### src/rtl/arb_weight_tracker.sv
// Weight tracker paired with the arbiter's combinational priority granter.
// Counts accepted handshakes per requester against a per-requester weight and
// reports which requesters have used their weight in the current round. The
// round clears once no uncompleted requester is still requesting.
// Optional build macro: ARB_WEIGHT_CHECK_EN adds a sticky grant_err output.
module arb_weight_tracker #(
  parameter int unsigned P_REQUESTER_NUM = 3,
  parameter int unsigned P_WEIGHT_W      = 4
) (
  input  logic                                  ACLK,
  input  logic                                  ARESETn,
  input  logic [P_REQUESTER_NUM-1:0]            request,
  input  logic [P_REQUESTER_NUM-1:0]            grant,
  input  logic                                  handshake,
  input  logic [P_REQUESTER_NUM*P_WEIGHT_W-1:0] weight,
  output logic [P_REQUESTER_NUM-1:0]            request_weight_completed,
`ifdef ARB_WEIGHT_CHECK_EN
  output logic                                  grant_err,
`endif
  output logic                                  round_done
);

  // One extra bit so cnt+1 never wraps before the compare.
  localparam int unsigned LP_CW = P_WEIGHT_W + 1;

  typedef enum logic [0:0] {
    ST_IDLE,
    ST_ACTIVE
  } state_e;

  state_e                      r_state;
  logic [P_WEIGHT_W-1:0]       r_cnt [P_REQUESTER_NUM];
  logic [P_REQUESTER_NUM-1:0]  r_completed;
  logic                        r_round_done;

  logic [P_WEIGHT_W-1:0]       w_eff_w     [P_REQUESTER_NUM];
  logic [LP_CW-1:0]            w_cnt_inc   [P_REQUESTER_NUM];
  logic [P_WEIGHT_W-1:0]       w_cnt_nxt   [P_REQUESTER_NUM];
  logic [P_REQUESTER_NUM-1:0]  w_completed_nxt;
  logic [P_REQUESTER_NUM-1:0]  w_grant_sel;
  logic [P_REQUESTER_NUM-1:0]  w_acc;
  logic [P_REQUESTER_NUM-1:0]  w_pending;
  logic                        w_clr;

  // Effective weight: a zero weight behaves as one.
  always_comb begin
    for (int i = 0; i < int'(P_REQUESTER_NUM); i++) begin
      w_eff_w[i] = (weight[i*P_WEIGHT_W +: P_WEIGHT_W] == '0) ? P_WEIGHT_W'(1)
                                                              : weight[i*P_WEIGHT_W +: P_WEIGHT_W];
    end
  end

  // Keep only the lowest-index grant bit so a malformed grant counts once.
  always_comb begin
    logic found;
    found       = 1'b0;
    w_grant_sel = '0;
    for (int i = 0; i < int'(P_REQUESTER_NUM); i++) begin
      w_grant_sel[i] = grant[i] & ~found;
      found          = found | grant[i];
    end
  end

  assign w_acc     = {P_REQUESTER_NUM{handshake}} & w_grant_sel;
  assign w_pending = request & ~r_completed;
  // Round clears once something completed and nobody uncompleted still asks.
  assign w_clr     = (|r_completed) & ~(|w_pending);

  // Next-state for counters and completion bits.
  always_comb begin
    w_completed_nxt = r_completed;
    for (int i = 0; i < int'(P_REQUESTER_NUM); i++) begin
      w_cnt_inc[i] = {1'b0, r_cnt[i]} + LP_CW'(1);
      w_cnt_nxt[i] = r_cnt[i];
      if (w_clr) begin
        // New round; a same-cycle accept becomes the first count of it.
        w_cnt_nxt[i]       = w_acc[i] ? P_WEIGHT_W'(1) : '0;
        w_completed_nxt[i] = w_acc[i] & (w_eff_w[i] == P_WEIGHT_W'(1));
      end else if (w_acc[i] && !r_completed[i]) begin
        if (w_cnt_inc[i] >= {1'b0, w_eff_w[i]}) begin
          w_cnt_nxt[i]       = w_eff_w[i];
          w_completed_nxt[i] = 1'b1;
        end else begin
          w_cnt_nxt[i] = w_cnt_inc[i][P_WEIGHT_W-1:0];
        end
      end
    end
  end

  // Counter, completion and round_done registers.
  always_ff @(posedge ACLK or negedge ARESETn) begin
    if (!ARESETn) begin
      for (int i = 0; i < int'(P_REQUESTER_NUM); i++) begin
        r_cnt[i] <= '0;
      end
      r_completed  <= '0;
      r_round_done <= 1'b0;
    end else begin
      for (int i = 0; i < int'(P_REQUESTER_NUM); i++) begin
        r_cnt[i] <= w_cnt_nxt[i];
      end
      r_completed  <= w_completed_nxt;
      r_round_done <= w_clr;
    end
  end

  // Round state: idle while all counters are zero, active otherwise.
  always_ff @(posedge ACLK or negedge ARESETn) begin
    if (!ARESETn) begin
      r_state <= ST_IDLE;
    end else begin
      unique case (r_state)
        ST_IDLE: begin
          if (|w_acc) begin
            r_state <= ST_ACTIVE;
          end
        end
        ST_ACTIVE: begin
          if (w_clr && !(|w_acc)) begin
            r_state <= ST_IDLE;
          end
        end
        default: r_state <= ST_IDLE;
      endcase
    end
  end

  assign request_weight_completed = r_completed;
  assign round_done               = r_round_done;

`ifdef ARB_WEIGHT_CHECK_EN
  logic r_grant_err;
  logic w_grant_err_evt;

  // Multi-hot grant on a handshake, or a grant to a non-requester.
  assign w_grant_err_evt = (handshake & (|(grant & ~w_grant_sel))) | (|(grant & ~request));

  // Sticky error flag, cleared only by reset.
  always_ff @(posedge ACLK or negedge ARESETn) begin
    if (!ARESETn) begin
      r_grant_err <= 1'b0;
    end else if (w_grant_err_evt) begin
      r_grant_err <= 1'b1;
    end
  end

  assign grant_err = r_grant_err;
`endif

endmodule

### config.mk
export PLATFORM = asap7
export DESIGN_NAME = arb_weight_tracker
export DESIGN_NICKNAME = d
export VERILOG_FILES = /design/src/rtl/arb_weight_tracker.sv
export SDC_FILE = /design/constraint.sdc
export NUM_CORES = 1
export LEC_CHECK = 0
export BUFFER_PORTS_ARGS = -buffer_cell BUFx2_ASAP7_75t_R
export CAP_MARGIN = 20
export CELL_PAD_IN_SITES_DETAIL_PLACEMENT = 1
export CELL_PAD_IN_SITES_GLOBAL_PLACEMENT = 2
export CORE_UTILIZATION = 37
export CORNER = TC
export CTS_BUF_LIST = BUFx4_ASAP7_75t_R BUFx8_ASAP7_75t_R
export CTS_CLUSTER_DIAMETER = 15
export DETAILED_ROUTE_END_ITERATION = 8
export GPL_TIMING_DRIVEN = 0
export PLACE_DENSITY_LB_ADDON = 0.1
export SLEW_MARGIN = 20
export SYNTH_ARGS = -nofsm -noshare
export SYNTH_HDL_FRONTEND = slang
export SYNTH_SLANG_ARGS = --single-unit
### constraint.sdc
# times in ps, capacitances in fF
create_clock -name ACLK -period 335 [get_ports ACLK]
set_input_delay 50.25 -clock ACLK [delete_from_list [all_inputs] [get_ports ACLK]]
set_output_delay 50.25 -clock ACLK [all_outputs]
set_load 3 [all_outputs]
# Yosys cells after proc, flatten, opt, wreduce, memory -nomap -nowiden
# Index checks and enable logic that the tools add are counted.
[classes]
n_addsub = 3
multipliers = 0
div_mod_pow = 0
n_lt_le_gt_ge = 3
n_eq_ne = 3
shift = 0
n_mux = 24
bitwise = 13
reduce_logical = 20
[op_table]
columns = ["operator", "n"]
rows = [
  ["$mux 4", 12],
  ["$add 4x1->5 const B", 3],
  ["$ge 5x4->1", 3],
  ["$eq 4x1->1 const B", 3],
  ["$logic_not 4->1", 3],
  ["$mux 1", 12],
  ["$reduce_bool 2->1", 6],
  ["$and 1x1->1", 6],
  ["$and 3x3->3", 2],
  ["$reduce_and 2->1", 3],
  ["$reduce_or 3->1", 2],
  ["$logic_and 1x1->1", 3],
  ["$logic_not 1->1", 3],
  ["$not 1->1", 3],
  ["$not 3->3", 1],
  ["$or 1x1->1", 1],
]
[word_totals]
reg_bits = 16
latchBits = 0
mem_bits_rw = 0
mem_bits_ro = 0
input_bits = 21
output_inout_bits = 4
word_cells = 73
memories = 0

# Logic depth before layout (Yosys ltp)
# Gate-level depths: netlist of the first run.
[logic_depth]
word_depth = 7
mapped_depth = 7
depth_no_buf = 6

# Least setup slack after synthesis of the first run
# Ideal clock, no wire load.
[synth_timing]
kind = "register to register"
startpoint = "register r_cnt[10] (netlist name)"
endpoint = "register r_cnt[10] (netlist name)"
setup_time_ps = 21.4
arrival_time_ps = 257.0
required_time_ps = 313.6
slack_ps = 56.6
stages_incl_launch_ff = 7
n_path_buf = 0
synth_period_minus_slack_ps = 278.4
cell_sequence = "DFFASRHQNx1 -> OR3x2 -> XOR2x2 -> OA21x2 -> AO21x1 -> AND4x1 -> AO221x1"
[synth_via]
elab_chain_len = 5
[synth_lines]
columns = ["item", "line_no", "source"]
rows = [
  ["start: declaration", "32", "logic [P_WEIGHT_W-1:0] r_cnt [P_REQUESTER_NUM];"],
  ["start signal: indexed assignment", "100", "r_cnt[i] <= w_cnt_nxt[i];"],
  ["$add 4x1->5 *", "73", "w_cnt_inc[i] = {1'b0, r_cnt[i]} + LP_CW'(1);"],
  ["$ge 5x4->1", "80", "if (w_cnt_inc[i] >= {1'b0, w_eff_w[i]}) begin"],
  ["$mux 4 *", "80", ""],
  ["$mux 4 *", "79", "end else if (w_acc[i] && !r_completed[i]) begin"],
  ["$mux 4 *", "75", "if (w_clr) begin"],
]
# Every way passes the cells marked *; elsewhere a longest branch is shown, timed or not. The select of a mux whose other input is x is not followed.
# A chain may end at the register's enable or synchronous reset.

# Worst setup path after layout of the first run
[layout_timing]
startpoint = "register r_cnt[9] (netlist name)"
endpoint = "register r_cnt[10] (netlist name)"
# The elaborated chain is that of the path after synthesis.

==> impl_results.md, run 1 <==
- Lkg Pwr: 0.01778 uW
- Congestion Overflow GR: 0
- FF+latch count, synth: 16
- Clock transition at path regs: 20 ps
- DR WL M4: 30 um
- M3 wire length: 248 um
- Largest delay share family, worst path: simple AND/OR/NAND/NOR gates
- GRT Overall Usage: 0.06959
- Slowest stage delay, CP: 81 ps
- Largest net degree at the start of global routing: 17
- Latest clock arrival within the worst-skew pair: 51 ps
- Placed insts: 263
- First-pass DRT Iterations: 4
- FF-to-FF path depth: 6
- Hold Path Class: in -> async
- Fmax: 3336 MHz
- Commonest non-fill, non-tap cell in the layout: INVx1
- Yosys Warn Count: 1
- Worst-margin pin slew: 72.94 ps
- Worst path buffer plus inverter count: 0
- Via Count: 1764
- Die Span X: 9.453 um
- Worst R2R Setup Slack: 35 ps
- Rel. slew slack: 0.7721
- Crit end category: register
- Worst EP required: 370 ps
- Max clock buf depth: 2
- Worst R2R Start: r_cnt[9]
- Layout overhead on the synthesized area: 21.35%
- Vias/cell: 6.607
- DPL Wire Length: 390.2 um
- CTS tree: built
- Final setup viols: 0
- Antenna Cells: 0
- Crit-path max FO: 6
- Status: completed
- Wire length on M2: 195 um
- Global-route wire length before repair: 784 um
- Clock sink count: 16
- Top cells by area, synth: DFFASRHQNx1, AO21x1, INVx1
- Synth Area per Inst: 0.1202 um^2
- Adder-cell area share of the yosys netlist: 0.006383
- H-tree depth: 1
- RR Endpoint: r_cnt[10]
- Die area: 89.36 um^2
- RSZ-0062 raised after global routing: false
- Crit path DAT: 334 ps
- Worst path slowest cell: DFFASRHQNx1
- Final Total Pwr: 338.4 uW
- Complex-gate fraction of the synthesized area: 0.3709
- DRT iter0 DRCs: 35
- Commonest cells after routing, fill and taps aside: INVx1, BUFx2, AO21x1
- # DRC: 0
- Post-CTS Setup Bufs: 0
- CTS root buf: BUFx4
- Yosys top cell area share: 0.2950
- Worst setup SP type: register
- Largest family of logic cells by synthesized area: compound AO/OA/AOI/OAI gates
- Worst path depth: 6
- Pwr Density: 13560 nW/um^2
- Routed wire length: 493 um
- Placer Congestion: 0.5402
- Post-synthesis xor/xnor area fraction: 0.02340
- Period utilisation layout: 0.8949
- Synthesized area: 20.56 um^2
- TritonCTS Buffers: 3
- Share of cells above drive strength 1: 0.3052
- Final hold vios: 0
- Die height: 9.453 um
- Post-CTS Hold Buffers: 0
- Maximum VDD drop: 2.230 mV
- Slew Limit Fails: 0
- Tmin final: 299.8 ps
- # Max-Cap Violations: 0
- PortBufs: 23
- Number of global-route vias before repair: 1730
- Simple-gate share of the synthesized area: 0.2113
- Setup TNS: 0 ps
- Syn Inst Count: 171
- Sequential share of the synthesized area: 0.2950
- Drt wl/cell: 1.846 um
- Placement row count: 27
- CP startpoint: r_cnt[9]
- Cell taking the most area after synthesis: DFFASRHQNx1
- Final layout net count: 235
- Critical path capture point: r_cnt[10]
- CP Class: reg -> reg
- Top Ports: 25
- Core Box Area: 53.93 um^2
- Post-cts sizing count: 0
- Final worst clock skew: 2.400 ps
- Non-Filler Instances: 267
- Post-synthesis cell type count: 30
- DRT antenna net count: 0
- Initial Utilization: 0.3812
- Critical Path, Cell by Cell: OR3x2, XOR2x2, OA21x2, AO21x1, AND4x1, AO221x1
==> cell usage after synthesis <==
cell type and n:
INVx1 31, AO21x1 20, DFFASRHQNx1 16, OA211x2 11
AND3x1 10, OR3x1 10, AOI21x1 9, NAND2x1 9
AND4x1 6, OA21x2 6, BUFx2 5, OAI21x1 5
AO32x1 4, OR2x2 4, AO211x2 3, AO221x1 3
AO22x1 3, AND2x2 2, NOR2x1 2, XNOR2x2 2
AND4x2 1, AND5x1 1, AOI221x1 1, AOI22x1 1
BUFx6f 1, MAJx2 1, NOR3x1 1, OR3x2 1
TIEHIx1 1, XOR2x2 1
==> power by group <==
group          internal, uW  switching (uW)  leakage [uW]  total, uW
registers              77.5            31.0       0.00250        109
clock network          26.2            19.6      0.000597       45.7
logic                  91.1            93.0        0.0147        184
==> how the worst min path moves through the flow <==
| stage | endpoint | startpoint | cells after the start |
|---|---|---|---|
| after floorplan | r_cnt[0] | ARESETn | 0 |
| after global placement | r_cnt[5] | ARESETn | 1 |
| after detailed placement | r_cnt[5] | ARESETn | 1 |
| after CTS | r_cnt[5] | ARESETn | 1 |
| after global routing | r_cnt[5] | ARESETn | 1 |
| final | r_cnt[5] | ARESETn | 1 |
==> worst reg2reg max path: cells and delay by family, from the launching register on <==
family / cells / stage delay, ps
xor+xnor: 1 / 39
flops: 1 / 81
simple gates: 2 / 88
compound gates: 3 / 75
==> flip-flops by register name, summed over array words and instances, names as in the netlist <==
signal	flops
request_weight_completed	3
round_done	1
r_cnt	12
==> final cells by class <==
type / count / area (um^2)
Buffer: 6 / 0.5103
Clock buffer: 4 / 0.4811
Fill cell: 388 / 28.99
Inverter: 31 / 1.356
Multi-Input combinational cell: 117 / 12.58
Sequential cell: 16 / 6.065
Tap cell: 54 / 1.575
Tie cell: 16 / 0.6998
Timing Repair Buffer: 23 / 1.677
==> metal layers <==
metal	track usage	part of all wire
M6	0	0
M5	0.02127	0.037
M3	0.1462	0.50
M4	0.01758	0.061
M7	0	0
M2	0.1513	0.40
==> kinds of logic (layout without fill, tap and decap cells) <==
| family | after synthesis | count (layout) |
|---|---|---|
| AND/OR/NAND/NOR | 47 | 47 |
| buffers and inverters | 37 | 64 |
| XOR/XNOR | 3 | 3 |
| other | 1 | 16 |
| flip-flops | 16 | 16 |
| AO/OA/AOI/OAI | 66 | 66 |
| adder cells (fa/ha/maj) | 1 | 1 |
==> stage by stage <==
stage | util | area, um^2 | setup WS, ps | hold slack (ps)
CTS | 0.4626 | 24.95 | 36.45 | 4.808
detailed placement | 0.4536 | 24.47 | 38.13 | 62.67
floorplan | - | 21.21 | 56.62 | 29.09
finish | 0.4626 | 24.95 | 35.22 | 2.915
global route | 0.4626 | 24.95 | 29.26 | 4.712
global placement | 0.4536 | 24.47 | 42.79 | 62.22
Note: power is estimated with default switching activity, not from simulation.
==> run 2: changes to the inputs <==
--- a/config.mk
+++ b/config.mk
@@ -5,18 +5,18 @@
 export SDC_FILE = /design/constraint.sdc
 export NUM_CORES = 1
 export LEC_CHECK = 0
+export ABC_AREA = 1
 export BUFFER_PORTS_ARGS = -buffer_cell BUFx2_ASAP7_75t_R
 export CAP_MARGIN = 20
 export CELL_PAD_IN_SITES_DETAIL_PLACEMENT = 1
 export CELL_PAD_IN_SITES_GLOBAL_PLACEMENT = 2
-export CORE_UTILIZATION = 37
+export CORE_UTILIZATION = 38
 export CORNER = TC
 export CTS_BUF_LIST = BUFx4_ASAP7_75t_R BUFx8_ASAP7_75t_R
 export CTS_CLUSTER_DIAMETER = 15
 export DETAILED_ROUTE_END_ITERATION = 8
 export GPL_TIMING_DRIVEN = 0
 export PLACE_DENSITY_LB_ADDON = 0.1
-export SLEW_MARGIN = 20
 export SYNTH_ARGS = -nofsm -noshare
 export SYNTH_HDL_FRONTEND = slang
 export SYNTH_SLANG_ARGS = --single-unit
==> run 2 against run 1 <==
Power grew 22%. Maximum frequency grew 12%. Synthesized cell count grew 25%. Routed wire length shrank 4.9%. Worst setup slack gained 33 ps. Sequential power shrank 12%. Highest routed layer unchanged.
==> impl_results.md, run 2 <==
- FF-to-FF path depth: 6
- Final layout net count: 275
- Cell taking the most area after synthesis: DFFASRHQNx1
- Synthesized area: 25.66 um^2
- Crit-path max FO: 7
- Worst setup SP type: register
- DRT iter0 DRCs: 9
- Largest family of logic cells by synthesized area: compound AO/OA/AOI/OAI gates
- DPL Wire Length: 401.3 um
- Die height: 10.22 um
- Biggest register: r_cnt
- First-pass DRT Iterations: 2
- Clock transition at path regs: 20 ps
- # DRC: 0
- Tmin final: 267.1 ps
- Adder-cell area share of the yosys netlist: 0.01591
- Status: completed
- Max reg flops: 12
- Period utilisation layout: 0.7972
- Worst EP required: 369 ps
- Die area: 104.4 um^2
- CP Class: reg -> reg
- Placed inst area: 29.52 um^2
- Fmax: 3744 MHz
- Worst path depth: 6
- Synth async-reset ratio: 1.000
- Placer Congestion: 0.5268
- Post-cts sizing count: 0
- Syn Inst Count: 214
- Final setup viols: 0
- Top Ports: 25
- TritonCTS Buffers: 3
- Setup TNS: 0 ps
- Routed wire length: 469 um
- Most instantiated library cell after synthesis: OAI21x1
- Pwr Density: 13720 nW/um^2
- Post-synthesis xor/xnor area fraction: 0.05966
- Primary FF master, synth: DFFASRHQNx1
- H-tree depth: 1
- Top cells by area, synth: DFFASRHQNx1, OAI21x1, AOI21x1
- Rel. slew slack: 0.7620
- Worst-margin pin slew: 76.15 ps
- Critical path capture point: r_cnt[8]
- CTS tree: built
- Fin Hold WS: 4.146 ps
- Slowest stage delay, CP: 89 ps
- CP startpoint: r_cnt[9]
- Worst R2R Setup Slack: 68 ps
- Worst path most repeated cell: OAI21x1
- Vias/cell: 5.748
- Layout overhead on the synthesized area: 16.93%
- Antenna Cells: 0
- Lkg Pwr: 0.02159 uW
- Largest net degree at the start of global routing: 17
- Worst path buffer plus inverter count: 0
- Core Box Area: 66.05 um^2
- Post-CTS Setup Bufs: 0
- Placement row count: 30
- Synth Area per Inst: 0.1199 um^2
- Share of cells above drive strength 1: 0.2253
- Latest clock arrival within the worst-skew pair: 51 ps
- Commonest cells after routing, fill and taps aside: OAI21x1, INVx1, BUFx2
- Post-CTS Hold Buffers: 0
- Sequential share of the synthesized area: 0.2364
- Worst path slowest cell: DFFASRHQNx1
- RR Endpoint: r_cnt[8]
- Max clock buf depth: 2
- PortBufs: 20
- Final hold vios: 0
- Maximum VDD drop: 2.487 mV
- Top cells by count, synth: OAI21x1, INVx1, AOI21x1
- # fillers: 471
- Critical Path, Cell by Cell: NOR3x2, XOR2x1, OAI21x1, OAI21x1, NOR2x1, OAI21x1
- Commonest non-fill, non-tap cell in the layout: OAI21x1
- Initial Utilization: 0.3885
- FF+latch count, synth: 16
- Drt wl/cell: 1.498 um
- CTS root buf: BUFx4
- Largest delay share family, worst path: flip-flops
- Number of global-route vias before repair: 1806
- Global-route wire length before repair: 815 um
- Die Span X: 10.22 um
- Clock sink count: 16
- Crit end category: register
- Congestion Overflow GR: 0
- Post-synthesis cell type count: 27
- Crit path DAT: 301 ps
- DRT antenna net count: 0
- Worst R2R Start: r_cnt[9]
- Yosys top cell area share: 0.2364
- Hold Path Class: in -> async
- Simple-gate share of the synthesized area: 0.2585
- # Max-Cap Violations: 0
- GRT Overall Usage: 0.06176
- RSZ-0062 raised after global routing: false
- Slew Limit Fails: 0
- Final instance area: 30.01 um^2
- Final core utilization: 0.4543
- Complex-gate fraction of the synthesized area: 0.3068
- Final worst clock skew: 2.438 ps
- Via Count: 1799
- Yosys Warn Count: 1
[run 2: cell type report]
cell class	count	area, um^2	area share
multi-input cells	143	16.45	0.5481
flip-flops and latches	16	6.065	0.2021
inverters	44	2.012	0.06706
well taps	60	1.750	0.05831
repair buffers	20	1.458	0.04859
plain buffers	10	1.094	0.03644
tie cells	16	0.6998	0.02332
clock buffers	4	0.4811	0.01604
[run 2: worst reg2reg max path, stage delays in order (launching register included)]
cell,delay [ps]
DFFASRHQNx1,89
NOR3x2,38
XOR2x1,36
OAI21x1,15
OAI21x1,35
NOR2x1,23
OAI21x1,15
[run 2: kinds of logic (layout without fill, tap and decap cells)]
| group | after synthesis | in the layout |
|---|---|---|
| compound gates | 68 | 68 |
| xor+xnor | 9 | 9 |
| fa+ha+maj | 3 | 3 |
| buf+inv | 54 | 78 |
| flops | 16 | 16 |
| other cells | 1 | 16 |
| simple gates | 63 | 63 |
[run 2: through the flow]
stage	worst slack, ps	std cells	total power, uW
3_3_place_gp	66.07	309	370.8
3_5_place_dp	65.12	309	370.8
5_1_grt	58.43	313	432.4
2_1_floorplan	84.23	229	335.2
6_report	67.93	313	411.6
4_1_cts	69.13	313	416.0
[run 2: power breakdown]
part / internal, uW / leakage [uW] / switching [uW] / total, uW
logic: 103 / 0.0185 / 168 / 271
registers: 74.9 / 0.00246 / 20.7 / 95.6
clock network: 26.1 / 0.000597 / 18.8 / 44.9
total: 204 / 0.0216 / 207 / 412
[run 2: per-layer routing]
metal | global-route usage | wire length (um) | share of wire
M2 | 0.1404 | 197 | 0.42
M3 | 0.1291 | 233 | 0.50
M4 | 0.009215 | 20 | 0.043
M5 | 0.02002 | 17 | 0.036
M6 | 0 | 0 | 0
M7 | 0 | 0 | 0
[run 2: worst min-delay path by stage]
stage                        from  endpoint  slack [ps]
after floorplan           ARESETn  r_cnt[0]          29
after global placement    ARESETn  r_cnt[5]          62
after detailed placement  ARESETn  r_cnt[5]          63
after CTS                 ARESETn  r_cnt[5]           5
after global routing      ARESETn  r_cnt[6]           5
final                     ARESETn  r_cnt[3]           4
==> run 3: changes to the inputs <==
--- a/config.mk
+++ b/config.mk
@@ -10,7 +10,7 @@
 export CAP_MARGIN = 20
 export CELL_PAD_IN_SITES_DETAIL_PLACEMENT = 1
 export CELL_PAD_IN_SITES_GLOBAL_PLACEMENT = 2
-export CORE_UTILIZATION = 38
+export CORE_UTILIZATION = 35
 export CORNER = TC
 export CTS_BUF_LIST = BUFx4_ASAP7_75t_R BUFx8_ASAP7_75t_R
 export CTS_CLUSTER_DIAMETER = 15
==> constraint.sdc (replaced) <==
# times in ps, capacitances in fF
create_clock -name ACLK -period 210 [get_ports ACLK]
set_input_delay 31.5 -clock ACLK [delete_from_list [all_inputs] [get_ports ACLK]]
set_output_delay 31.5 -clock ACLK [all_outputs]
set_load 3 [all_outputs]
==> run 3 against run 2 <==
The run now ends with negative setup slack unresolved. Sequential share of layout area down 1.9 points. First-iteration DRC count rose to 3.4 times the previous value. Clock-buffer cell count shrank 1. Via count is 7.6% higher. Cell area grew 10%. Critical path type unchanged.
==> impl_results.md, run 3 (same netlist as run 2, synthesis figures left out) <==
- Crit-path max FO: 7
- Rel. slew slack: 0.7735
- Wire length on M2: 201 um
- Via Count: 1936
- PortBufs: 20
- Non-Filler Instances: 343
- Failing checks: negative setup slack
- Pwr Density: 22800 nW/um^2
- Period utilisation layout: 1.208
- Critical Path, Cell by Cell: BUFx6f, NOR3x2, XOR2x1, OAI21x1, OAI21x1, BUFx6f, OAI21x1, OAI21x1
- Final core utilization: 0.4635
- Biggest register: r_cnt
- Core Box Area: 71.41 um^2
- Crit end category: register
- Hold Path Class: in -> async
- Commonest non-fill, non-tap cell in the layout: OAI21x1
- CP startpoint: r_cnt[5]
- Fmax: 3943 MHz
- Placed insts: 311
- Largest net degree at the start of global routing: 17
- Setup ws final: -43.64 ps
- Final layout net count: 304
- TritonCTS Buffers: 3
- Global-route wire length before repair: 819 um
- Final setup viols: 15
- DRT iter0 DRCs: 31
- Largest delay share family, worst path: flip-flops
- Slew Limit Fails: 0
- Max clock buf depth: 2
- Highest metal used: M5
- Worst setup SP type: register
- Latest clock arrival within the worst-skew pair: 50 ps
- Worst EP required: 242 ps
- Final hold vios: 0
- M3 wire length: 252 um
- Placer Congestion: 0.5184
- DPL Wire Length: 396.8 um
- Commonest cells after routing, fill and taps aside: OAI21x1, INVx1, BUFx3
- Lkg Pwr: 0.02698 uW
- Top Ports: 25
- Antenna Cells: 0
- Worst path slowest cell: DFFASRHQNx1
- H-tree depth: 1
- Congestion Overflow GR: 0
- Placed inst area: 29.67 um^2
- Worst-margin pin slew: 72.49 ps
- Placement row count: 31
- Worst R2R Setup Slack: -44 ps
- Worst path most repeated cell: OAI21x1
- Die Span X: 10.56 um
- Drt wl/cell: 1.443 um
- Maximum VDD drop: 5.466 mV
- RR Endpoint: r_cnt[6]
- Final worst clock skew: 2.556 ps
- First-pass DRT Iterations: 2
- Number of global-route vias before repair: 1832
- # Max-Cap Violations: 0
- Max reg flops: 12
- Slowest stage delay, CP: 63 ps
- Crit path DAT: 285 ps
- Die area: 111.6 um^2
- Critical path capture point: r_cnt[6]
- Final instance area: 33.10 um^2
- FF-to-FF path depth: 8
- DR WL M4: 20 um
- Layout overhead on the synthesized area: 28.98%
- Setup TNS: -555.1 ps
- # DRC: 0
- Worst path depth: 8
- RSZ-0062 raised after global routing: true
- Share of cells above drive strength 1: 0.3238
- DRT antenna net count: 0
- Clock sink count: 16
- CTS root buf: BUFx4
- Vias/cell: 5.644
- Die height: 10.56 um
- Worst path buffer plus inverter count: 2
- Status: finished with violations
- Tmin final: 253.6 ps
- Routed wire length: 495 um
- GRT Overall Usage: 0.05677
- Initial Utilization: 0.3593
- Worst R2R Start: r_cnt[5]
- CTS tree: built
- CP Class: reg -> reg
- Clock transition at path regs: 20 ps
[run 3: cell types whose count changed in the layout (fill, tap and decap cells not counted)]
cell / delta
BUFx2: -1
BUFx4f: -1
BUFx6f: +6
BUFx3: +25
NOR3x1: -1
NOR2x1: -2
INVx1: -3
INVx3: +3
BUFx8: -1
NOR3x2: +1
NOR2x2: +2
[run 3: worst min path at each step]
| stage | from | end | slack [ps] | cells past startpoint |
|---|---|---|---|---|
| 2_1_floorplan | ARESETn | r_cnt[0] | 10 | 0 |
| 4_1_cts | ARESETn | r_cnt[9] | 0.2 | 2 |
| 6_report | ARESETn | r_cnt[9] | 0.2 | 2 |
| 3_3_place_gp | ARESETn | r_cnt[9] | 43 | 1 |
| 3_5_place_dp | ARESETn | r_cnt[9] | 43 | 1 |
| 5_1_grt | ARESETn | r_cnt[9] | 3 | 2 |
[run 3: area by class of cell]
| class | count | area [um^2] |
|---|---|---|
| repair buffers | 49 | 4.301 |
| multi-input cells | 143 | 16.69 |
| well taps | 62 | 1.808 |
| fillers | 520 | 38.32 |
| flip-flops and latches | 16 | 6.065 |
| plain buffers | 10 | 1.123 |
| tie cells | 16 | 0.6998 |
| clock buffers | 3 | 0.3062 |
| inverters | 44 | 2.100 |
[run 3: metrics by stage]
stage / setup WS [ps] / hold slack (ps) / power, uW
2_1_floorplan: -39.04 / 10.34 / 539.6
3_3_place_gp: -57.49 / 42.54 / 596.8
3_5_place_dp: -56.92 / 42.65 / 597.5
4_1_cts: -44.51 / 0.2258 / 687.3
5_1_grt: -50.11 / 3.159 / 790.5
6_report: -43.64 / 0.2403 / 754.7
[run 3: routing by layer]
| layer | vias to the layer above | global-route usage |
|---|---|---|
| M3 | 56 | 0.1133 |
| M1 | 785 | - |
| M4 | 19 | 0.01132 |
| M6 | 0 | 0 |
| M5 | 0 | 0.02204 |
| M2 | 1076 | 0.1291 |
| M7 | - | 0 |
[run 3: power by group]
group	switching [uW]	leakage, uW	internal [uW]
clock	27.7	0.000358	26.0
combinational	302	0.0242	252
sequential	27.4	0.00246	120
[run 3: what timing repair did]
item / CTS / global route
pin swaps: 13 / 16
setup buffers: 12 / 16
resized for setup: 5 / 7
endpoints found under the setup margin: 17 / 18
hold buffers: 1 / 0
endpoints found under the hold margin: 16 / 0
